### config.mk
export PLATFORM = asap7
export DESIGN_NAME = deserializador_fifo
export DESIGN_NICKNAME = d
export VERILOG_FILES = /design/src/rtl/deserializador_fifo.sv
export SDC_FILE = /design/constraint.sdc
export NUM_CORES = 1
export LEC_CHECK = 0
export ABC_AREA = 1
export BUFFER_PORTS_ARGS = -buffer_cell BUFx3_ASAP7_75t_R
export CORE_ASPECT_RATIO = 0.75
export CORE_MARGIN = 1
export CORE_UTILIZATION = 63
export CORNER = TC
export CTS_CLUSTER_DIAMETER = 25
export CTS_CLUSTER_SIZE = 25
export DETAILED_ROUTE_END_ITERATION = 8
export PLACE_DENSITY = 0.89
export RECOVER_POWER = 100
export SLEW_MARGIN = 20
export SYNTH_ARGS = -nofsm -noshare
export SYNTH_HDL_FRONTEND = slang
export SYNTH_SLANG_ARGS = --single-unit
### constraint.sdc
# times in ps, capacitances in fF
create_clock -name clk_100KHz -period 710 [get_ports clk_100KHz]
set_input_delay 142 -clock clk_100KHz [delete_from_list [all_inputs] [get_ports clk_100KHz]]
set_output_delay 142 -clock clk_100KHz [all_outputs]
set_load 2 [all_outputs]
### src/rtl/deserializador_fifo.sv
// deserializador_fifo: serial-to-parallel converter feeding a DEPTH-word FIFO
// drained through a four-phase data_ready/ack_in handshake.
module deserializador_fifo #(
  parameter int WIDTH     = 8,
  parameter int DEPTH     = 2,
  parameter int MSB_FIRST = 1
) (
  input  logic                       clk_100KHz,
  input  logic                       reset,
  input  logic                       data_in,
  input  logic                       write_in,
  input  logic                       ack_in,
  output logic                       status_out,
  output logic [WIDTH-1:0]           data_out,
  output logic                       data_ready,
  output logic [$clog2(DEPTH+1)-1:0] word_count,
  output logic                       drop_out
);
  localparam int CW = $clog2(DEPTH+1);
  localparam int PW = DEPTH > 1 ? $clog2(DEPTH) : 1;
  localparam int BW = $clog2(WIDTH);
  localparam logic [CW-1:0] FULL = CW'(DEPTH);
  localparam logic [PW-1:0] PLAST = PW'(DEPTH-1);
  localparam logic [BW-1:0] BLAST = BW'(WIDTH-1);
  typedef enum logic [1:0] {OUT_IDLE, OUT_VALID, OUT_ACK} state_t;
  state_t           state_q;
  logic [WIDTH-1:0] mem_q [DEPTH];
  logic [WIDTH-1:0] shift_q, shift_d, data_q;
  logic [BW-1:0]    bit_cnt_q;
  logic [PW-1:0]    wr_ptr_q, rd_ptr_q;
  logic [CW-1:0]    count_q, count_d;
  logic             status_q, drop_q, ready_q;
  logic             accept, last, push, pop;
  always_comb begin
    accept  = write_in && !status_q;
    last    = bit_cnt_q == BLAST;
    push    = accept && last;
    pop     = state_q == OUT_ACK && !ack_in;
    shift_d = MSB_FIRST != 0 ? {shift_q[WIDTH-2:0], data_in} : {data_in, shift_q[WIDTH-1:1]};
    count_d = count_q + CW'(push) - CW'(pop);
  end
  always_ff @(posedge clk_100KHz)
    if (!reset && push) mem_q[wr_ptr_q] <= shift_d;
  always_ff @(posedge clk_100KHz) begin
    if (reset) begin
      state_q   <= OUT_IDLE;
      shift_q   <= '0;
      bit_cnt_q <= '0;
      wr_ptr_q  <= '0;
      rd_ptr_q  <= '0;
      count_q   <= '0;
      status_q  <= 1'b0;
      drop_q    <= 1'b0;
      ready_q   <= 1'b0;
      data_q    <= '0;
    end else begin
      if (accept) begin
        shift_q   <= shift_d;
        bit_cnt_q <= last ? '0 : bit_cnt_q + BW'(1);
      end
      if (push) wr_ptr_q <= wr_ptr_q == PLAST ? '0 : wr_ptr_q + PW'(1);
      if (pop) rd_ptr_q <= rd_ptr_q == PLAST ? '0 : rd_ptr_q + PW'(1);
      count_q  <= count_d;
      status_q <= count_d == FULL;
      drop_q   <= write_in && status_q;
      // head is stable from OUT_VALID until the pop, so it is captured once on entry
      case (state_q)
        OUT_IDLE: if (count_q != '0) begin
          state_q <= OUT_VALID;
          ready_q <= 1'b1;
          data_q  <= mem_q[rd_ptr_q];
        end
        OUT_VALID: if (ack_in) state_q <= OUT_ACK;
        OUT_ACK: if (!ack_in) begin
          state_q <= OUT_IDLE;
          ready_q <= 1'b0;
          data_q  <= '0;
        end
        default: state_q <= OUT_IDLE;
      endcase
    end
  end
  assign status_out = status_q;
  assign data_out   = data_q;
  assign data_ready = ready_q;
  assign word_count = count_q;
  assign drop_out   = drop_q;
endmodule

Word level (Yosys, flattened, before mapping)
Memories as Yosys holds them, arrays and structs flattened. A register that Yosys moved wholly into a read port is not among the register bits.
Index checks and enable logic that the tools add are counted.
{"block": "word_totals", "n_memories": 1, "register_bits": 27, "ram_bits": 16, "out_inout_bits": 13, "elab_cells": 53}
{"block": "op_classes", "n_addsub": 5, "n_reduce_logical": 13, "n_eq_ne": 7, "n_mux": 17}
{"memory": "mem_q", "words": 2, "width": 8, "read_ports": 1, "rd_clocked_by_memory_dff": 1, "wr": 1, "line_no": "27", "text": "logic [WIDTH-1:0] mem_q [DEPTH];"}
{"op": "2-to-1 mux 8 bit", "count": 2}
{"op": "case mux 8 bit (2 select lines)", "count": 1}
{"op": "2-to-1 mux 1 bit", "count": 8}
{"op": "2-to-1 mux 2 bit", "count": 3}
{"op": "!= test 2 bit, second input constant", "count": 3}
{"op": "case mux 2 bit (3 select lines)", "count": 1}
{"op": "AND reduction 3 bit", "count": 2}
{"op": "logical AND 1 bit", "count": 5}
{"op": "== test 2 bit, second input constant", "count": 2}
{"op": "nonzero test 2 bit", "count": 2}
{"op": "adder 3 x 1 -> 3 bit, second input constant", "count": 1}
{"op": "== test 3 bit, second input constant", "count": 1}
{"op": "zero test 1 bit", "count": 3}
{"op": "2-to-1 mux 3 bit", "count": 1}
{"op": "adder 1 bit, second input constant", "count": 2}
{"op": "adder 2 x 1 -> 2 bit", "count": 1}
{"op": "== test 2 x 1 -> 1 bit, second input constant", "count": 1}
{"op": "zero test 2 bit", "count": 1}
{"op": "case mux 1 bit (2 select lines)", "count": 1}
{"op": "subtractor 2 x 1 -> 2 bit", "count": 1}

Logic depth before layout (Yosys ltp)
Gate-level depths: netlist of the first run.
{"block": "depth", "depth_word": 6, "mapped_depth": 8, "ltp_nobuf": 7}

Least setup slack after synthesis of the first run
No wires, ideal clock.
{"block": "synth_timing", "kind": "input -> register", "startpoint": "input write_in", "endpoint": "register status_q (netlist: status_out)", "cell_stages": 7, "setup_ps": 21.1, "arrival_time_ps": 282.1, "setup_slack_ps": 406.8, "path_cell_list": "AND2x4 > INVx3 > BUFx6f > OAI21x1 > XOR2x1 > AND2x2 > NOR3x1"}
{"block": "synth_via", "elab_chain_len": 5}
{"item": "start: declaration", "line_no": "11", "text": "input logic write_in,"}
{"item": "logical AND 1 bit", "line_no": "35", "text": "accept = write_in && !status_q;"}
{"item": "logical AND 1 bit", "line_no": "37", "text": "push = accept && last;"}
{"item": "adder 2 x 1 -> 2 bit", "line_no": "40", "text": "count_d = count_q + CW'(push) - CW'(pop);"}
{"item": "subtractor 2 x 1 -> 2 bit", "line_no": "40"}
{"item": "== test 2 bit", "line_no": "64", "text": "status_q <= count_d == FULL;"}
{"item": "end signal: assignment", "line_no": "52", "text": "status_q <= 1'b0;"}
{"item": "end signal: assignment", "line_no": "64"}
{"item": "end: declaration", "line_no": "32", "text": "logic status_q, drop_q, ready_q;"}
Every way passes these cells.
A chain may end at the register's enable or synchronous reset.

Worst setup path after layout of the first run
{"block": "layout_timing", "startpoint": "input write_in", "endpoint": "memory mem_q[0][7]"}
{"block": "layout_via", "elab_chain_len": 5}
{"item": "logical AND 1 bit", "line_no": "35"}
{"item": "logical AND 1 bit", "line_no": "37"}
{"item": "logical AND 1 bit", "line_no": "43", "text": "if (!reset && push) mem_q[wr_ptr_q] <= shift_d;"}
{"item": "2-to-1 mux 1 bit", "line_no": "43"}
{"item": "2-to-1 mux 1 bit (not written as such)", "line_no": "43"}
{"item": "end: declaration", "line_no": "27"}
Every way passes these cells.

==> results_tabular.tex, run 1 <==
\begin{tabular}{lr}
\hline
Metric & Value \\
\hline
\multicolumn{2}{l}{\textbf{Power}} \\
Psw & 29.6 uW \\
Combinational power share & 0.055 \\
Share of power burned in registers & 0.593 \\
Int Power & 97.2 uW \\
Static Leakage & 30.7 nW \\
Maximum vdd drop & 0.00145 V \\
Switching share of power & 0.233 \\
Power per cell area & 4090 mW/mm2 \\
Overall power after layout & 127 uW \\
Clock power frac & 0.352 \\
\multicolumn{2}{l}{\textbf{Clock network}} \\
Clock Latency Late Sink & 57 ps \\
CTS Hold Buffers Added & 0 \\
Number of buffers inserted by post-CTS setup repair & 0 \\
CTS H-tree depth & 2 \\
Root Buffer & BUFx2\_ASAP7\_75t\_R \\
Number of buffers created by CTS & 5 \\
TritonCTS clock tree & built \\
Buffers from clock root to sink, at most & 2 \\
Clock transition at path regs & 41 ps \\
CTS resizes & 0 \\
Clock sinks & 44 \\
\multicolumn{2}{l}{\textbf{Floorplan}} \\
Io pins & 18 \\
DIE WIDTH & 9.81 um \\
Std-Cell Core Area & 44.1 um2 \\
Initial core utilization & 0.653 \\
Area of the die & 77.1 um2 \\
\# rows & 21 \\
Die extent in y & 7.86 um \\
\multicolumn{2}{l}{\textbf{Setup path}} \\
Critical R2R Capture & mem\_q[0][7] \\
Worst EP required & 754 ps \\
Maximum fanout along the worst path & 17 \\
Depth of the most critical reg-to-reg path & 5 \\
Arrival time of the worst setup path & 405 ps \\
Slack of the worst reg-to-reg path & 385 ps \\
Sequence of cells on the critical path & BUFx2 -> AND2x2 -> INVx1 -> NOR2x2 -> AND3x1 -> AO21x2 \\
Launching point of the worst reg2reg path & status\_out \\
Startpoint class of the critical path & input port \\
Worst-path cell with the longest stage delay & AND3x1\_ASAP7\_75t\_R \\
Element type at the critical path end & flop \\
Slowest cell delay on critical path & 87 ps \\
Type of the worst setup path & input port to flop \\
\multicolumn{2}{l}{\textbf{Placement}} \\
Placer Congestion & 0.496 \\
\# placed instances & 272 \\
Count of buffers from port buffering & 17 \\
Half-perimeter wire length after detailed placement & 301 um \\
Placed Instance Area & 30.5 um2 \\
Worst slack, placed & 332 ps \\
\multicolumn{2}{l}{\textbf{Timing}} \\
Final number of max-transition violations & 0 \\
Final setup viols & 0 \\
Final critical delay including setup and external delays & 361 ps \\
Unrepaired setup endpoints after global routing & no \\
Worst clock skew on the final layout & 6.44 ps \\
Endpoints failing hold & 0 \\
Least-Margin Pin Slew & 172 ps \\
Setup TNS & 0 ps \\
Max-Slew Margin vs Limit & 0.462 \\
Least setup slack across all paths after layout & 349 ps \\
Highest attainable clock frequency & 2.77 GHz \\
Min Hold Slack & 61.6 ps \\
Crit share post-route & 0.509 \\
\multicolumn{2}{l}{\textbf{Final layout}} \\
Non-filler instance count after layout & 280 \\
Antenna cells & 0 \\
Layout overhead on the synthesized area & 7.64\% \\
Fraction of layout instances using a drive strength above 1 & 0.332 \\
Fill cell total of the finished layout & 251 \\
Sequential standard cell area & 12.8 um2 \\
Most common cell after layout, fill and taps aside & DFFHQNx1\_ASAP7\_75t\_R \\
Area used by multi-input combinational logic & 13.1 um2 \\
Number of nets at the end of the flow & 242 \\
Most frequent cells in the layout & DFFHQNx1\_ASAP7\_75t\_R, INVx1\_ASAP7\_75t\_R, OA21x2\_ASAP7\_75t\_R, NOR2x1\_ASAP7\_75t\_R, NAND2x1\_ASAP7\_75t\_R \\
End-of-flow core utilization & 0.703 \\
Cell area after layout & 31.0 um2 \\
\multicolumn{2}{l}{\textbf{Synth}} \\
Yosys warns & 1 \\
Number of different library cells in the post-synthesis netlist & 26 \\
Cells after synthesis & 222 \\
Mapped Area & 28.8 um2 \\
Flop and latch count out of synthesis & 44 \\
Proportion of synthesized chip area in sequential cells & 0.445 \\
Syn nets & 227 \\
Syn\_area\_per\_cell & 0.130 um2 \\
\multicolumn{2}{l}{\textbf{Routing}} \\
Detail-routed via count per cell & 6.08 \\
Routed len/inst & 1.45 um \\
Pre-antenna DRT Iters & 3 \\
DRC viols & 0 \\
Remaining number of nets flagged by the antenna check after routing & 0 \\
Wirelength, routed & 405 um \\
Detailed router's first-iteration violation count & 11 \\
Detailed-route via count & 1703 \\
\multicolumn{2}{l}{\textbf{Run}} \\
Count of max-cap constraint violations & 0 \\
\multicolumn{2}{l}{\textbf{GRT}} \\
Total gr overflow & 0 \\
Global-route total usage across every layer & 0.0708 \\
Global-route wire length before repair & 693 um \\
Maximum number of pins on one net before global-route repair & 26 \\
Vias in the first global route & 1622 \\
\multicolumn{2}{l}{\textbf{Worst hold path}} \\
Hold Path Depth & 1 \\
Hold Path Class & flop to flop \\
Hold Crit Start & rd\_ptr\_q \\
\multicolumn{2}{l}{\textbf{Run status}} \\
Outcome & finished, final reports clean \\
\hline
\end{tabular}
[area by class of cell]
class	instances	area share
Timing Repair Buffer	17	0.0409
Sequential cell	44	0.414
Clock buffer	7	0.0249
Tap cell	42	0.0395
Multi-Input combinational cell	131	0.424
Clock inverter	1	0.00329
Inverter	38	0.0541
[kinds of logic after synthesis]
logic type,share of synthesized area
AND/OR/NAND/NOR,0.244
AO/OA/AOI/OAI,0.210
buffers and inverters,0.0946
flip-flops,0.445
XOR/XNOR,0.00607
[synthesized netlist by cell type]
cell type | n | area share
INVx1_ASAP7_75t_R | 35 | 0.053
OAI21x1_ASAP7_75t_R | 3 | 0.012
AOI21x1_ASAP7_75t_R | 2 | 0.0081
AO21x1_ASAP7_75t_R | 19 | 0.058
BUFx3_ASAP7_75t_R | 1 | 0.0030
NOR2x1_ASAP7_75t_R | 22 | 0.067
DFFHQNx1_ASAP7_75t_R | 44 | 0.45
BUFx12f_ASAP7_75t_R | 1 | 0.0091
OA21x2_ASAP7_75t_R | 33 | 0.12
AND3x1_ASAP7_75t_R | 4 | 0.012
BUFx6f_ASAP7_75t_R | 2 | 0.010
NAND2x2_ASAP7_75t_R | 2 | 0.010
OA211x2_ASAP7_75t_R | 1 | 0.0040
NOR3x1_ASAP7_75t_R | 2 | 0.011
BUFx2_ASAP7_75t_R | 5 | 0.013
NAND2x1_ASAP7_75t_R | 20 | 0.061
AND2x4_ASAP7_75t_R | 1 | 0.0051
INVx2_ASAP7_75t_R | 2 | 0.0040
NOR3x2_ASAP7_75t_R | 1 | 0.010
XOR2x1_ASAP7_75t_R | 1 | 0.0061
AOI221x1_ASAP7_75t_R | 1 | 0.0071
INVx3_ASAP7_75t_R | 1 | 0.0025
AO21x2_ASAP7_75t_R | 1 | 0.0035
NOR2x2_ASAP7_75t_R | 3 | 0.015
NAND3x1_ASAP7_75t_R | 3 | 0.017
AND2x2_ASAP7_75t_R | 12 | 0.036
[flip-flops by register name (all words and copies together), names as in the netlist, named ones only]
name / cells
bit_cnt_q: 3
status_out: 1
word_count: 2
state_q: 2
data_ready: 1
data_out: 8
rd_ptr_q: 1
mem_q: 16
shift_q: 7
drop_out: 1
wr_ptr_q: 1
[worst max-delay path: cells and delay by family]
kind            cells  cell delay [ps]
compound gates      1               44
buf+inv             2               67
simple gates        3              146
[per-layer routing]
layer / track usage / vias up / routed length, um
M1: - / 718 / -
M2: 0.163 / 907 / 184
M3: 0.133 / 61 / 186
M4: 0.0245 / 17 / 24
M5: 0.0268 / 0 / 9
M6: 0 / 0 / 0
M7: 0 / - / 0
[worst max-delay path by stage]
stage | startpoint | end | cells after the start
after floorplan | write_in | status_out | 7
after global placement | write_in | mem_q[0][7] | 6
after detailed placement | write_in | mem_q[0][7] | 6
after CTS | word_count[0] | word_count[0] | 2
after global routing | write_in | mem_q[0][7] | 6
final | write_in | mem_q[0][7] | 6
[power by group through the flow]
stage,Clock [mW],Combinational [mW],Sequential (mW)
floorplan,0,0.00615,0.0785
global placement,0,0.00703,0.0785
detailed placement,0,0.00712,0.0786
CTS,0.0448,0.00716,0.0752
global route,0.0471,0.00727,0.0752
finish,0.0446,0.00693,0.0752
(Power assumes the default switching activity.)
==> run 2, diff against run 1 <==
--- a/config.mk
+++ b/config.mk
@@ -9,12 +9,12 @@
 export BUFFER_PORTS_ARGS = -buffer_cell BUFx3_ASAP7_75t_R
 export CORE_ASPECT_RATIO = 0.75
 export CORE_MARGIN = 1
-export CORE_UTILIZATION = 63
+export CORE_UTILIZATION = 53
 export CORNER = TC
 export CTS_CLUSTER_DIAMETER = 25
 export CTS_CLUSTER_SIZE = 25
 export DETAILED_ROUTE_END_ITERATION = 8
-export PLACE_DENSITY = 0.89
+export PLACE_DENSITY = 0.81
 export RECOVER_POWER = 100
 export SLEW_MARGIN = 20
 export SYNTH_ARGS = -nofsm -noshare
==> constraint.sdc (replaced) <==
# times in ps, capacitances in fF
create_clock -name clk_100KHz -period 290 [get_ports clk_100KHz]
set_input_delay 58 -clock clk_100KHz [delete_from_list [all_inputs] [get_ports clk_100KHz]]
set_output_delay 58 -clock clk_100KHz [all_outputs]
set_load 2 [all_outputs]
==> run 2 against run 1 <==
Net effect:
- core utilization decreased by 10 points
- first-iteration DRC count increased to 3.9 times the previous value
- critical path depth unchanged
- via count decreased by 5.5%
- worst hold slack got worse by 49 ps
- power increased to 2.6 times the previous value
- global-route usage decreased by 1.6 points
- sequential power increased by 140%
- routed wire length decreased by 10%
- register-to-register slack got worse by 350 ps
- clock power increased to 2.8 times the previous value
- die area increased by 14%
- critical path type is now flop to flop
- critical endpoint unchanged
==> results_tabular.tex, run 2 (synthesis results as in run 1) <==
\begin{tabular}{lr}
\hline
Metric & Value \\
\hline
\multicolumn{2}{l}{\textbf{Run status}} \\
Outcome & finished, final reports clean \\
\multicolumn{2}{l}{\textbf{Timing}} \\
Worst clock skew on the final layout & 4.91 ps (-1.53 ps) \\
Setup TNS & 0 ps (unchanged) \\
Least-Margin Pin Slew & 136 ps (-35.8 ps) \\
Highest attainable clock frequency & 3.86 GHz \\
Max-Slew Margin vs Limit & 0.574 (+0.112) \\
Final setup viols & 0 (unchanged) \\
Crit share post-route & 0.894 \\
Final critical delay including setup and external delays & 259 ps \\
Final number of max-transition violations & 0 (unchanged) \\
Min Hold Slack & 12.1 ps (-49.5 ps) \\
Endpoints failing hold & 0 (unchanged) \\
Unrepaired setup endpoints after global routing & no \\
\multicolumn{2}{l}{\textbf{Final layout}} \\
Antenna cells & 0 (unchanged) \\
Biggest register & mem\_q \\
Fill cell total of the finished layout & 294 (+17\%) \\
Most frequent cells in the layout & DFFHQNx1\_ASAP7\_75t\_R, INVx1\_ASAP7\_75t\_R, OA21x2\_ASAP7\_75t\_R, NOR2x1\_ASAP7\_75t\_R, NAND2x1\_ASAP7\_75t\_R \\
Number of nets at the end of the flow & 244 (+0.83\%) \\
Most common cell after layout, fill and taps aside & DFFHQNx1\_ASAP7\_75t\_R \\
Max reg flops & 16 (unchanged) \\
Fraction of layout instances using a drive strength above 1 & 0.347 (+0.0153) \\
Layout overhead on the synthesized area & 9.57\% \\
\multicolumn{2}{l}{\textbf{Routing}} \\
Wirelength, routed & 363 um (-10\%) \\
Remaining number of nets flagged by the antenna check after routing & 0 (unchanged) \\
Routed length on M4 & 15 um (-38\%) \\
Pre-antenna DRT Iters & 2 (-1) \\
Detail-routed via count per cell & 5.65 (-7.2\%) \\
Top Layer Used & M5 \\
M2 layer wirelength in the final routing & 182 um (-1.1\%) \\
Detailed-route via count & 1609 (-5.5\%) \\
DRC viols & 0 (unchanged) \\
M3 Wirelength & 154 um (-17\%) \\
Detailed router's first-iteration violation count & 43 (+32) \\
Routed len/inst & 1.27 um (-12\%) \\
\multicolumn{2}{l}{\textbf{Power}} \\
Power per cell area & 10300 mW/mm2 (+150\%) \\
Maximum vdd drop & 0.00454 V (+210\%) \\
Static Leakage & 31.5 nW (+2.6\%) \\
\multicolumn{2}{l}{\textbf{Floorplan}} \\
Die extent in y & 8.39 um (+6.7\%) \\
Std-Cell Core Area & 52.6 um2 (+19\%) \\
Area of the die & 88.2 um2 (+14\%) \\
\# rows & 23 (+9.5\%) \\
DIE WIDTH & 10.5 um (+7.2\%) \\
Initial core utilization & 0.547 (-0.106) \\
Io pins & 18 (unchanged) \\
\multicolumn{2}{l}{\textbf{Worst hold path}} \\
Hold Path Class & input port to flop \\
\multicolumn{2}{l}{\textbf{Clock network}} \\
Number of buffers inserted by post-CTS setup repair & 0 (unchanged) \\
Clock sinks & 44 (unchanged) \\
Root Buffer & BUFx2\_ASAP7\_75t\_R \\
Buffers from clock root to sink, at most & 2 (unchanged) \\
CTS H-tree depth & 2 (unchanged) \\
CTS Hold Buffers Added & 0 (unchanged) \\
Clock transition at path regs & 39 ps (-2 ps) \\
CTS resizes & 0 (unchanged) \\
Number of buffers created by CTS & 5 (unchanged) \\
Clock Latency Late Sink & 55 ps (-2 ps) \\
TritonCTS clock tree & built \\
\multicolumn{2}{l}{\textbf{Setup path}} \\
Slack of the worst reg-to-reg path & 31 ps (-355 ps) \\
Worst EP required & 334 ps (-420 ps) \\
Type of the worst setup path & flop to flop \\
Maximum fanout along the worst path & 17 (unchanged) \\
Launching point of the worst reg2reg path & status\_out \\
Depth of the most critical reg-to-reg path & 6 (+1) \\
Startpoint class of the critical path & flop \\
Element type at the critical path end & flop \\
Arrival time of the worst setup path & 303 ps (-102 ps) \\
CP Capture Point & mem\_q[0][7] \\
Critical R2R Capture & mem\_q[0][7] \\
Beginning of the critical path & status\_out \\
\multicolumn{2}{l}{\textbf{GRT}} \\
Global-route wire length before repair & 613 um (-12\%) \\
Global-route total usage across every layer & 0.0545 (-0.0163) \\
Total gr overflow & 0 (unchanged) \\
Maximum number of pins on one net before global-route repair & 25 (-3.8\%) \\
Vias in the first global route & 1474 (-9.1\%) \\
\multicolumn{2}{l}{\textbf{Placement}} \\
Placer Congestion & 0.494 (-0.36\%) \\
Count of buffers from port buffering & 17 (unchanged) \\
Half-perimeter wire length after detailed placement & 279 um (-7.4\%) \\
\multicolumn{2}{l}{\textbf{Run}} \\
Count of max-cap constraint violations & 0 (unchanged) \\
\hline
\end{tabular}
run 2: routing by layer:
layer	vias to the layer above	global-route usage
M7	-	0
M6	0	0
M5	0	0.0175
M4	16	0.0242
M3	43	0.0982
M2	828	0.128
M1	722	-
run 2: where the power goes:
part           internal [mW]  switching [mW]
sequential             0.182         0.00224
clock                 0.0662          0.0566
combinational        0.00779         0.00947
total                  0.256          0.0683
run 2: critical path, stage by stage (launching register included):
cell	delay, ps
DFFHQNx1_ASAP7_75t_R	60
AND2x2_ASAP7_75t_R	42
INVx3_ASAP7_75t_R	29
NOR2x2_ASAP7_75t_R	20
AND3x1_ASAP7_75t_R	26
BUFx3_ASAP7_75t_R	37
AO21x2_ASAP7_75t_R	30
run 2: worst min-delay path by stage:
| stage | to | cells after the start | startpoint |
|---|---|---|---|
| after floorplan | bit_cnt_q[1] | 1 | reset |
| after global placement | mem_q[1][0] | 2 | mem_q[1][0] |
| after detailed placement | mem_q[1][1] | 2 | mem_q[1][1] |
| after CTS | bit_cnt_q[1] | 2 | reset |
| after global routing | drop_out | 2 | write_in |
| final | drop_out | 2 | write_in |
run 2: cell type report:
class | count | area (um2) | share of cell area
Sequential cell | 44 | 12.8 | 0.406
Clock buffer | 7 | 1.01 | 0.0319
Multi-Input combinational cell | 131 | 13.2 | 0.418
Timing Repair Buffer | 19 | 1.47 | 0.0467
Inverter | 38 | 1.72 | 0.0545
Tap cell | 46 | 1.34 | 0.0425
run 2: metrics by stage:
step	instances	cell area (um2)	power [mW]	setup WS [ps]	utilization
detailed placement	278	30.8	0.210	34.2	0.585
floorplan	222	28.8	0.207	56.2	-
finish	285	31.6	0.324	30.6	0.600
global placement	278	30.8	0.210	37.1	0.585
global route	285	31.6	0.331	20.3	0.600
CTS	285	31.8	0.326	34.8	0.604
